$ cat config.mk
export PLATFORM = asap7
export DESIGN_NAME = xy_input_buffer_flat
export DESIGN_NICKNAME = d
export VERILOG_FILES = /design/src/rtl/xy_input_buffer_if.sv /design/src/rtl/xy_input_buffer.sv /design/src/flat_wrapper.sv
export SDC_FILE = /design/constraint.sdc
export NUM_CORES = 1
export LEC_CHECK = 0
export ABC_AREA = 1
export BUFFER_PORTS_ARGS = -buffer_cell BUFx4_ASAP7_75t_R
export CAP_MARGIN = 15
export CORE_MARGIN = 1.5
export CORE_UTILIZATION = 35
export CORNER = TC
export CTS_CLUSTER_SIZE = 24
export DETAILED_ROUTE_END_ITERATION = 6
export PLACE_DENSITY_LB_ADDON = 0.12
export SKIP_LAST_GASP = 1
export SLEW_MARGIN = 40
export SYNTH_ARGS = -nofsm -noshare
export SYNTH_HDL_FRONTEND = slang
export SYNTH_SLANG_ARGS = --single-unit
export TNS_END_PERCENT = 5
$ cat constraint.sdc
# times in ps, capacitances in fF
create_clock -name clk_i -period 330 [get_ports clk_i]
set_clock_uncertainty 15 [all_clocks]
set_input_delay 16.5 -clock clk_i [delete_from_list [all_inputs] [get_ports clk_i]]
set_output_delay 16.5 -clock clk_i [all_outputs]
set_load 2 [all_outputs]
$ cat src/rtl/xy_input_buffer_if.sv
// Handshake bundle between an upstream packet source, the XY input buffer and the switch input.
// The buffer itself uses the slave modport; whoever feeds and drains it uses master.
interface xy_input_buffer_if #(
    parameter int PACKET_W = 16,
    parameter int CNT_W    = 3
);
    logic                pckt_vld_i;
    logic [PACKET_W-1:0] pckt_i;
    logic                pckt_rdy_o;
    logic                pckt_vld_o;
    logic [PACKET_W-1:0] pckt_o;
    logic                pckt_rd_i;
    logic [CNT_W-1:0]    count_o;

    modport slave (
        input  pckt_vld_i, pckt_i, pckt_rd_i,
        output pckt_rdy_o, pckt_vld_o, pckt_o, count_o
    );

    modport master (
        output pckt_vld_i, pckt_i, pckt_rd_i,
        input  pckt_rdy_o, pckt_vld_o, pckt_o, count_o
    );
endinterface

$ cat src/rtl/xy_input_buffer.sv
// First-word fall-through packet FIFO in front of one XY switch input port.
// Optional saturating drop counter enabled by defining XY_INPUT_BUFFER_DROP_CNT_EN.
module xy_input_buffer #(
    parameter int PACKET_W = 16,
    parameter int DEPTH    = 4,
    parameter int CNT_W    = 3
) (
    input  logic              clk_i,
    input  logic              rst_i,
`ifdef XY_INPUT_BUFFER_DROP_CNT_EN
    output logic [7:0]        drop_cnt_o,
`endif
    xy_input_buffer_if.slave  bus
);
    localparam int               PTR_W    = $clog2(DEPTH);
    localparam logic [CNT_W-1:0] FULL_CNT = CNT_W'(DEPTH);

    logic [PACKET_W-1:0] mem_q [DEPTH];
    logic [PTR_W-1:0]    wrPtr_q, wrPtr_d;
    logic [PTR_W-1:0]    rdPtr_q, rdPtr_d;
    logic [CNT_W-1:0]    count_q, count_d;
    logic                full, empty, wrEn, rdEn;

    // Ready depends only on stored occupancy, so a pop never frees a slot in the same cycle.
    assign full  = (count_q == FULL_CNT);
    assign empty = (count_q == '0);
    assign wrEn  = bus.pckt_vld_i & ~full  & ~rst_i;
    assign rdEn  = bus.pckt_rd_i  & ~empty & ~rst_i;

    always_comb begin
        wrPtr_d = wrPtr_q;
        rdPtr_d = rdPtr_q;
        count_d = count_q;
        if (wrEn) wrPtr_d = wrPtr_q + PTR_W'(1);
        if (rdEn) rdPtr_d = rdPtr_q + PTR_W'(1);
        case ({wrEn, rdEn})
            2'b10:   count_d = count_q + CNT_W'(1);
            2'b01:   count_d = count_q - CNT_W'(1);
            default: count_d = count_q;
        endcase
        if (rst_i) begin
            wrPtr_d = '0;
            rdPtr_d = '0;
            count_d = '0;
        end
    end

    always_ff @(posedge clk_i) begin
        wrPtr_q <= wrPtr_d;
        rdPtr_q <= rdPtr_d;
        count_q <= count_d;
    end

    // Storage is deliberately left out of reset; the pointers alone define what is valid.
    always_ff @(posedge clk_i) begin
        if (wrEn) mem_q[wrPtr_q] <= bus.pckt_i;
    end

    assign bus.pckt_rdy_o = ~full;
    assign bus.pckt_vld_o = ~empty;
    assign bus.pckt_o     = mem_q[rdPtr_q];
    assign bus.count_o    = count_q;

`ifdef XY_INPUT_BUFFER_DROP_CNT_EN
    logic [7:0] dropCnt_q, dropCnt_d;

    always_comb begin
        dropCnt_d = dropCnt_q;
        if (bus.pckt_vld_i && full && (dropCnt_q != 8'hFF)) dropCnt_d = dropCnt_q + 8'd1;
        if (rst_i) dropCnt_d = '0;
    end

    always_ff @(posedge clk_i) begin
        dropCnt_q <= dropCnt_d;
    end

    assign drop_cnt_o = dropCnt_q;
`else
    // Without the counter, offers made while full are simply never accepted.
`endif
endmodule

$ cat src/flat_wrapper.sv
// flat-port wrapper written by rule: the top's interface ports become plain ports
module xy_input_buffer_flat 
#(
    parameter int PACKET_W = 16,
    parameter int DEPTH    = 4,
    parameter int CNT_W    = 3
)
  (clk_i, rst_i, bus_pckt_vld_i, bus_pckt_i, bus_pckt_rd_i, bus_pckt_rdy_o, bus_pckt_vld_o, bus_pckt_o, bus_count_o);
  xy_input_buffer_if #(.PACKET_W(PACKET_W), .CNT_W(CNT_W)) bus_i ();
  input  logic clk_i;
  input  logic rst_i;
  input wire logic [$bits(bus_i.pckt_vld_i)-1:0] bus_pckt_vld_i;
  input wire logic [$bits(bus_i.pckt_i)-1:0] bus_pckt_i;
  input wire logic [$bits(bus_i.pckt_rd_i)-1:0] bus_pckt_rd_i;
  output wire logic [$bits(bus_i.pckt_rdy_o)-1:0] bus_pckt_rdy_o;
  output wire logic [$bits(bus_i.pckt_vld_o)-1:0] bus_pckt_vld_o;
  output wire logic [$bits(bus_i.pckt_o)-1:0] bus_pckt_o;
  output wire logic [$bits(bus_i.count_o)-1:0] bus_count_o;
  assign bus_i.pckt_vld_i = bus_pckt_vld_i;
  assign bus_i.pckt_i = bus_pckt_i;
  assign bus_i.pckt_rd_i = bus_pckt_rd_i;
  assign bus_pckt_rdy_o = bus_i.pckt_rdy_o;
  assign bus_pckt_vld_o = bus_i.pckt_vld_o;
  assign bus_pckt_o = bus_i.pckt_o;
  assign bus_count_o = bus_i.count_o;
  xy_input_buffer #(.PACKET_W(PACKET_W), .DEPTH(DEPTH), .CNT_W(CNT_W)) u_core (.clk_i(clk_i), .rst_i(rst_i), .bus(bus_i));
endmodule
### Yosys cells after proc, flatten, opt, wreduce, memory -nomap -nowiden

Memories as Yosys holds them, arrays and structs flattened. A register that Yosys moved wholly into a read port is not among the register bits.
Cells that the tools add are included.

| cells by class | value |
|---|---|
| bitwise gates (word level) | 7 |
| multiplexer cells | 5 |
| add/subtract/negate cells | 4 |
| reductions and logical operators | 2 |
| equal/unequal tests | 3 |

Operator list:

| cell | count |
|---|---|
| 3-bit case mux with 2 select lines | 1 |
| 2-bit by 1-bit adder with 2-bit output, second input constant | 2 |
| 1-bit AND | 4 |
| 2-bit two-way mux | 2 |
| 3-bit by 1-bit adder with 3-bit output, second input constant | 1 |
| 3-bit equality test, second input constant | 1 |
| 3-bit logical NOT | 1 |
| 1-bit NOT | 3 |
| 3-bit by 1-bit subtractor with 3-bit output, second input constant | 1 |
| 2-bit by 1-bit equality test with 1-bit output, second input constant | 1 |
| 2-bit equality test, second input constant | 1 |
| 1-bit two-way mux | 2 |
| 2-bit nonzero test | 1 |

| storage, ports and cells | value |
|---|---|
| register bits | 7 |
| memories kept | 1 |
| logic and storage cells | 25 |
| RAM bits | 64 |
| output and inout port bits | 21 |

Memory list:

| memory | words | bits a word | rd ports | clocked after memory_dff | wr ports | line | source |
|---|---|---|---|---|---|---|---|
| u_core.mem_q | 4 | 16 | 1 | 1 | 1 | xy_input_buffer.sv:18 | `logic [PACKET_W-1:0] mem_q [DEPTH];` |

### Logic depth before layout (Yosys ltp)

Gate-level depths: netlist of the first run.

| depth | value |
|---|---|
| word-level depth | 6 |
| depth in mapped cells | 9 |
| mapped depth without buffers | 7 |

### Least setup slack after synthesis of the first run

No wires, ideal clock.

| path | value |
|---|---|
| path type | register -> register |
| start point | register u_core.count_q[0], in the netlist u_core.bus.count_o[0] |
| end point | memory u_core.mem_q[0][10] |
| buffers on the path | 2 |
| arrival time | 252.3 ps |
| library setup time | 20.2 ps |
| stages on the path, launching flop included | 9 |
| path slack | 42.5 ps |
| cells stage by stage | DFFHQNx1 NAND2x2 INVx2 AOI21x1 AND3x1 BUFx6f BUFx12f NAND2x1 NAND2x2 |

| on the way | value |
|---|---|
| word-level cells in the longest chain between the ends | 6 |

RTL lines:

| element | line | source |
|---|---|---|
| from (decl) | xy_input_buffer.sv:21 | `logic [CNT_W-1:0] count_q, count_d;` |
| from (signal assigned) | xy_input_buffer.sv:51 | `count_q <= count_d;` |
| 3-bit equality test | xy_input_buffer.sv:25 | `assign full = (count_q == FULL_CNT);` |
| 1-bit NOT | xy_input_buffer.sv:27 | `assign wrEn = bus.pckt_vld_i & ~full & ~rst_i;` |
| 1-bit AND (2 in a row) | xy_input_buffer.sv:27 |  |
| 1-bit two-way mux | xy_input_buffer.sv:56 | `if (wrEn) mem_q[wrPtr_q] <= bus.pckt_i;` |
| 1-bit two-way mux (implied by the code) | xy_input_buffer.sv:56 |  |
| to (decl) | xy_input_buffer.sv:18 |  |

No other way between the ends.

==> impl_results.md, run 1 <==
* Largest net degree at the start of global routing at 33
* Area of the multi-input gates at 28.2 µm²
* Fill cells at 821
* Largest stage delay, worst path at 57 ps
* Diode count at 0
* Drt wl/cell at 1.82 µm
* Die Span Y at 15.6 µm
* Instance count on the critical path at 6
* Die ar. at 243 µm²
* M3 routed WL at 559 µm
* Post-Syn Nets at 471
* Final Hold Vio Count at 0
* Final period util at 0.946
* Reg2reg path depth at 7
* Synthesized flop and latch total at 73
* Core Area at 156 µm²
* Synth-to-layout area growth at 17.7%
* Crit path time final at 312 ps
* Boundary Pins at 41
* Reg area at 21.3 µm²
* Post-synthesis sequential area ratio at 0.384
* Unrepaired setup endpoints after global routing: false
* Reg2reg start: u_core.bus.count_o[0]
* Number of global-route vias before repair at 3,813
* Antenna Nets Post-Route at 0
* R2r endpoint: u_core.mem_q[0][15]
* Initial Util at 0.357
* Fmax at 3200 MHz
* Worst-Margin Slew at 113 ps
* DR iter-0 viols at 67
* Width of the die at 15.6 µm
* Synth cell types at 22
* Synth warn at 1
* Pwr Density at 12,300 mW/mm²
* DR WL M4 at 70 µm
* Max rail drop VDD at 0.00303 V
* Clk buf depth at 2
* R2R Setup Slk at 31 ps
* Crit start category: flop
* Total track usage at 0.0602
* Synth Instances at 451
* CP Cell Sequence: INVx1, BUFx3, AO21x1, AO21x1, NAND2x1, BUFx4
* CP Capture Type: output pin
* Fin Hold WS at 4.43 ps
* Synthesized area at 55.5 µm²
* Maxcap violations at 0
* Mean post-synth cell area at 0.123 µm²
* Routed vias/inst at 6.07
* CTS tree: built
* Worst Hold End: u_core.mem_q[2][1]
* Dpl hpwl at 742 µm
* CP dominant cell by count: AO21x1
* CTS clock-pin slew for the worst setup and hold paths at 23 ps
* Pins over their slew limit at 0
* CP max-delay cell: DFFHQNx1
* First-pass GRT wire length at 1860 µm
* Hold Path Class: input pin to flop
* CP Class: flop to output pin
* Gr ovfl total at 0
* Setup_tns at 0 ps
* Critical-path maximum fanout at 32
* Clock latency on the worst-skew pair at 63 ps
* Cell family with most CP delay: buffers and inverters
* DRC at 0
* CP Buf/Inv Count at 3
* Root Buffer: BUFx4
* Worst Path Arrival at 281 ps
* Max_slew headroom at 0.647
* DR vias at 3,802
* Final Util at 0.420
* Drt first pass iters at 4
* Setup Buffers After CTS at 0
* Hold Path Stages at 5
* HP Start: bus_pckt_i[1]
* CTS buffer count at 9
* M2 Wirelength at 474 µm
* Worst EP required at 299 ps
* Clock H-tree levels at 3
* Num rows at 46
* Placer congestion estimate at 0.509
* P_leak at 0.0549 µW
* Wirelength, routed at 1140 µm
* Final setup viols at 0
* NumNets Final at 550
* Share of layout cells above drive strength 1 at 0.272
* Clock Sinks at 73
* Status: finished, final reports clean
* Number of port buffers at 40
==> cells in the final DEF (no fill, tap or decap) <==
cell,netlist,final
NAND3x1,1,1
XNOR2x2,1,1
OA21x2,4,4
NAND2x1,101,101
BUFx10,0,3
INVx3,2,2
NOR2x1,8,8
OR3x1,2,2
INVx1,59,58
AND3x1,5,5
BUFx4,0,49
OAI21x1,37,37
AOI21x1,6,6
AND2x2,1,1
AO21x1,96,96
BUFx3,3,16
NAND2x2,23,23
BUFx6f,8,1
NOR3x1,2,2
NOR2x2,1,1
DFFHQNx1,73,73
BUFx2,13,38
INVx2,2,3
BUFx4f,0,3
==> metrics by stage <==
| stage | cell area (µm²) | cells | setup slack (ps) | total power, µW |
|---|---|---|---|---|
| 2_1_floorplan | 55.5 | 451 | 42.5 | 568 |
| 3_3_place_gp | 60.6 | 573 | 33.6 | 615 |
| 3_5_place_dp | 60.6 | 573 | 29.3 | 616 |
| 4_1_cts | 65.3 | 626 | 6.31 | 813 |
| 5_1_grt | 65.3 | 626 | 5.24 | 837 |
| 6_report | 65.3 | 626 | 17.9 | 805 |
==> worst register-to-register path, stage delays in order (launching register included) <==
cell and delay [ps]:
DFFHQNx1 73, NAND2x2 29, INVx2 22, AOI21x1 39
AND3x1 40, BUFx3 32, NAND2x1 23, NAND2x2 15
==> registers in the layout (all words and copies together) (netlist names), named ones only <==
signal              count
u_core.bus.count_o      3
u_core.wrPtr_q          2
u_core.mem_q           64
u_core.rdPtr_q          2
==> synth_stat cells <==
master	count	share of area
INVx1	59	0.047
OR3x1	2	0.0032
INVx3	2	0.0026
BUFx12f	3	0.014
BUFx6f	8	0.021
DFFHQNx1	73	0.38
NOR3x1	2	0.0058
NOR2x1	8	0.013
NAND2x1	101	0.16
NAND2x2	23	0.060
AND3x1	5	0.0079
BUFx3	3	0.0047
AOI21x1	6	0.013
XNOR2x2	1	0.0029
BUFx2	13	0.017
OAI21x1	37	0.078
AND2x2	1	0.0016
INVx2	2	0.0021
NOR2x2	1	0.0026
OA21x2	4	0.0074
AO21x1	96	0.15
NAND3x1	1	0.0029
==> report_power, final <==
group,leakage [µW],internal [µW],switching [µW]
registers,0.0165,350,29.7
logic,0.0360,115,115
clock network,0.00240,103,91.3
total,0.0549,569,236
==> per-layer routing <==
metal / up-vias / global-route usage / part of all wire
M1: 1576 / - / -
M2: 2061 / 0.132 / 0.42
M3: 131 / 0.121 / 0.49
M4: 34 / 0.0192 / 0.061
M5: 0 / 0.0209 / 0.032
M6: 0 / 0 / 0
M7: - / 0 / 0
==> timing repair <==
item | in CTS | in global routing
setup endpoints to repair | 0 | 9
hold endpoints to repair | 73 | 0
hold buffers | 38 | 0
resized for setup | 0 | 1
==> final cells by class <==
cell class / count / share of cell area
Clock buffer: 15 / 0.0288
Inverter: 63 / 0.0438
Multi-Input combinational cell: 288 / 0.432
Sequential cell: 73 / 0.326
Tap cell: 92 / 0.0411
Timing Repair Buffer: 95 / 0.129
==> cells by family (layout without fill, tap and decap cells) <==
| kind of cell | after synthesis | in the layout | synth area share |
|---|---|---|---|
| buffers and inverters | 90 | 173 | 0.108 |
| flip-flops | 73 | 73 | 0.384 |
| AND/OR/NAND/NOR | 144 | 144 | 0.256 |
| XOR/XNOR | 1 | 1 | 0.00289 |
| AO/OA/AOI/OAI | 143 | 143 | 0.249 |
==> worst max path at each step <==
| stage | from | to | slack [ps] |
|---|---|---|---|
| global route | flop | bus_pckt_o[8] | 5 |
| CTS | flop | bus_pckt_o[5] | 6 |
| floorplan | u_core.bus.count_o[0] | u_core.mem_q[0][10] | 43 |
| detailed placement | u_core.bus.count_o[0] | u_core.mem_q[2][8] | 29 |
| global placement | u_core.bus.count_o[0] | u_core.mem_q[2][14] | 34 |
| finish | flop | bus_pckt_o[5] | 18 |
(Power assumes the default switching activity.)
==> inputs of run 2 (changes only) <==
==> constraint.sdc (replaced) <==
# times in ps, capacitances in fF
create_clock -name clk_i -period 330 [get_ports clk_i]
set_clock_uncertainty 15 [all_clocks]
set_input_delay 66 -clock clk_i [delete_from_list [all_inputs] [get_ports clk_i]]
set_output_delay 66 -clock clk_i [all_outputs]
set_load 2 [all_outputs]
==> run 2 against run 1 <==
The flow now finishes with violations (setup timing). Via count shrank 4.4%. Critical path depth did not move. Critical path type unchanged. Design area shrank 2.1%. Clock-buffer cell count fell by 1. Final cell count fell by 5.1%. Wire length rose by 0.18%. Largest power group unchanged. Hold slack better by 1.7 ps. Clock power increased by 10%. Core utilization is 0.87 points lower.
==> impl_results.md, run 2 (synthesized netlist as in run 1, its figures left out) <==
* Total track usage at 0.0591
* Share of layout cells above drive strength 1 at 0.227
* Gr ovfl total at 0
* CP dominant cell by count: AO21x1
* Critical-path maximum fanout at 8
* Most common cell after layout, fill and taps aside: NAND2x1
* Placer congestion estimate at 0.519
* Wirelength, routed at 1140 µm
* NumNets Final at 517
* Max_slew headroom at 0.680
* CP Class: flop to output pin
* Max FFs per register at 64
* Violated checks: setup timing
* Dpl hpwl at 763 µm
* Drt wl/cell at 1.92 µm
* Reg area at 21.3 µm²
* R2R Setup Slk at 42 ps
* P_leak at 0.0555 µW
* DR WL M4 at 77 µm
* Final setup viols at 16
* Crit start category: flop
* M3 routed WL at 546 µm
* M2 Wirelength at 484 µm
* Hold Path Stages at 2
* Hold Path Class: input pin to flop
* Setup_tns at -98.5 ps
* Worst-Margin Slew at 102 ps
* Number of global-route vias before repair at 3,511
* Clock Sinks at 73
* Die ar. at 243 µm²
* Crit path time final at 338 ps
* DR vias at 3,633
* Reg2reg start: u_core.bus.count_o[0]
* CP Cell Sequence: INVx2, BUFx12f, AO21x1, AO21x1, NAND2x1, BUFx4
* Reg2reg path depth at 7
* Area of the multi-input gates at 28.2 µm²
* Core Area at 156 µm²
* Pwr Density at 12,900 mW/mm²
* Worst Path Arrival at 257 ps
* DP Worst Slack at 33.4 ps
* CTS clock-pin slew for the worst setup and hold paths at 24 ps
* Pins over their slew limit at 0
* Worst EP required at 249 ps
* Diode count at 0
* Final setup margin at -8.47 ps
* Initial Util at 0.357
* Maxcap violations at 0
* Die Span Y at 15.6 µm
* Worst Hold End: u_core.bus.count_o[0]
* Unrepaired setup endpoints after global routing: true
* Final period util at 1.03
* Most frequent cells in the layout: NAND2x1, AO21x1, DFFHQNx1
* Clk buf depth at 2
* Root Buffer: BUFx4
* Clock latency on the worst-skew pair at 63 ps
* Number of port buffers at 40
* Synth-to-layout area growth at 15.2%
* Area after DPL at 61.0 µm²
* CP Capture Type: output pin
* DR iter-0 viols at 42
* Final Util at 0.411
* Clock H-tree levels at 3
* Status: complete, but fails checks
* Max rail drop VDD at 0.00278 V
* Fill cells at 794
* Boundary Pins at 41
* Fmax at 2950 MHz
* Num rows at 46
* R2r endpoint: u_core.mem_q[2][9]
* Drt first pass iters at 2
* Post-route cell area at 63.9 µm²
* Final Hold Vio Count at 0
* Largest reg by FF count: u_core.mem_q
* Width of the die at 15.6 µm
* CP max-delay cell: DFFHQNx1
* DRC at 0
* CTS buffer count at 9
* CTS tree: built
* Largest stage delay, worst path at 64 ps
* HP Start: rst_i
* Antenna Nets Post-Route at 0
* Routed vias/inst at 6.12
* Largest net degree at the start of global routing at 33
* Fin Hold WS at 6.10 ps
* First-pass GRT wire length at 1800 µm
==> run 2: worst max-delay path by stage <==
stage          depth (start not counted)                  start  slack (ps)             endpoint
5_1_grt                                5                   flop         -20        bus_pckt_o[2]
6_report                               6                   flop          -8        bus_pckt_o[8]
4_1_cts                                6                   flop         -11        bus_pckt_o[7]
3_3_place_gp                           5                   flop          33        bus_pckt_o[5]
3_5_place_dp                           5                   flop          33        bus_pckt_o[5]
2_1_floorplan                          8  u_core.bus.count_o[0]          43  u_core.mem_q[0][10]
==> run 2: power breakdown <==
group	internal, µW	total, µW	switching, µW
registers	350	380	29.9
logic	112	229	116
clock network	118	215	97.5
==> run 2: area by class of cell <==
class                           count  area share
Clock buffer                       14      0.0312
Timing Repair Buffer               62       0.106
Multi-Input combinational cell    288       0.441
Clock inverter                      2     0.00228
Sequential cell                    73       0.333
Tap cell                           92      0.0420
Inverter                           63      0.0451
==> run 2: worst max-delay path, delay by kind of cell (launching register included) <==
kind	cells	cell delay, ps
buffers and inverters	3	71
AO/OA/AOI/OAI	2	47
AND/OR/NAND/NOR	1	11
flip-flops	1	64
==> run 2: what timing repair did <==
action | in CTS | in global routing
setup endpoints to repair | 16 | 16
gates cloned | 2 | 0
setup buffers | 0 | 0
gates resized for setup | 23 | 6
pin swaps | 8 | 3
hold buffers | 0 | 0
==> run 2: metal layers <==
layer,global-route usage,vias up,share of wire
M5,0.0203,0,0.031
M7,0,-,0
M6,0,0,0
M3,0.117,127,0.48
M2,0.133,1956,0.42
M4,0.0175,39,0.067
M1,-,1511,-
==> run 2: per-stage QoR <==
stage | cells | total power (µW)
after detailed placement | 576 | 617
after global placement | 576 | 614
after floorplan | 451 | 568
final | 594 | 823
after global routing | 594 | 852
after CTS | 594 | 829
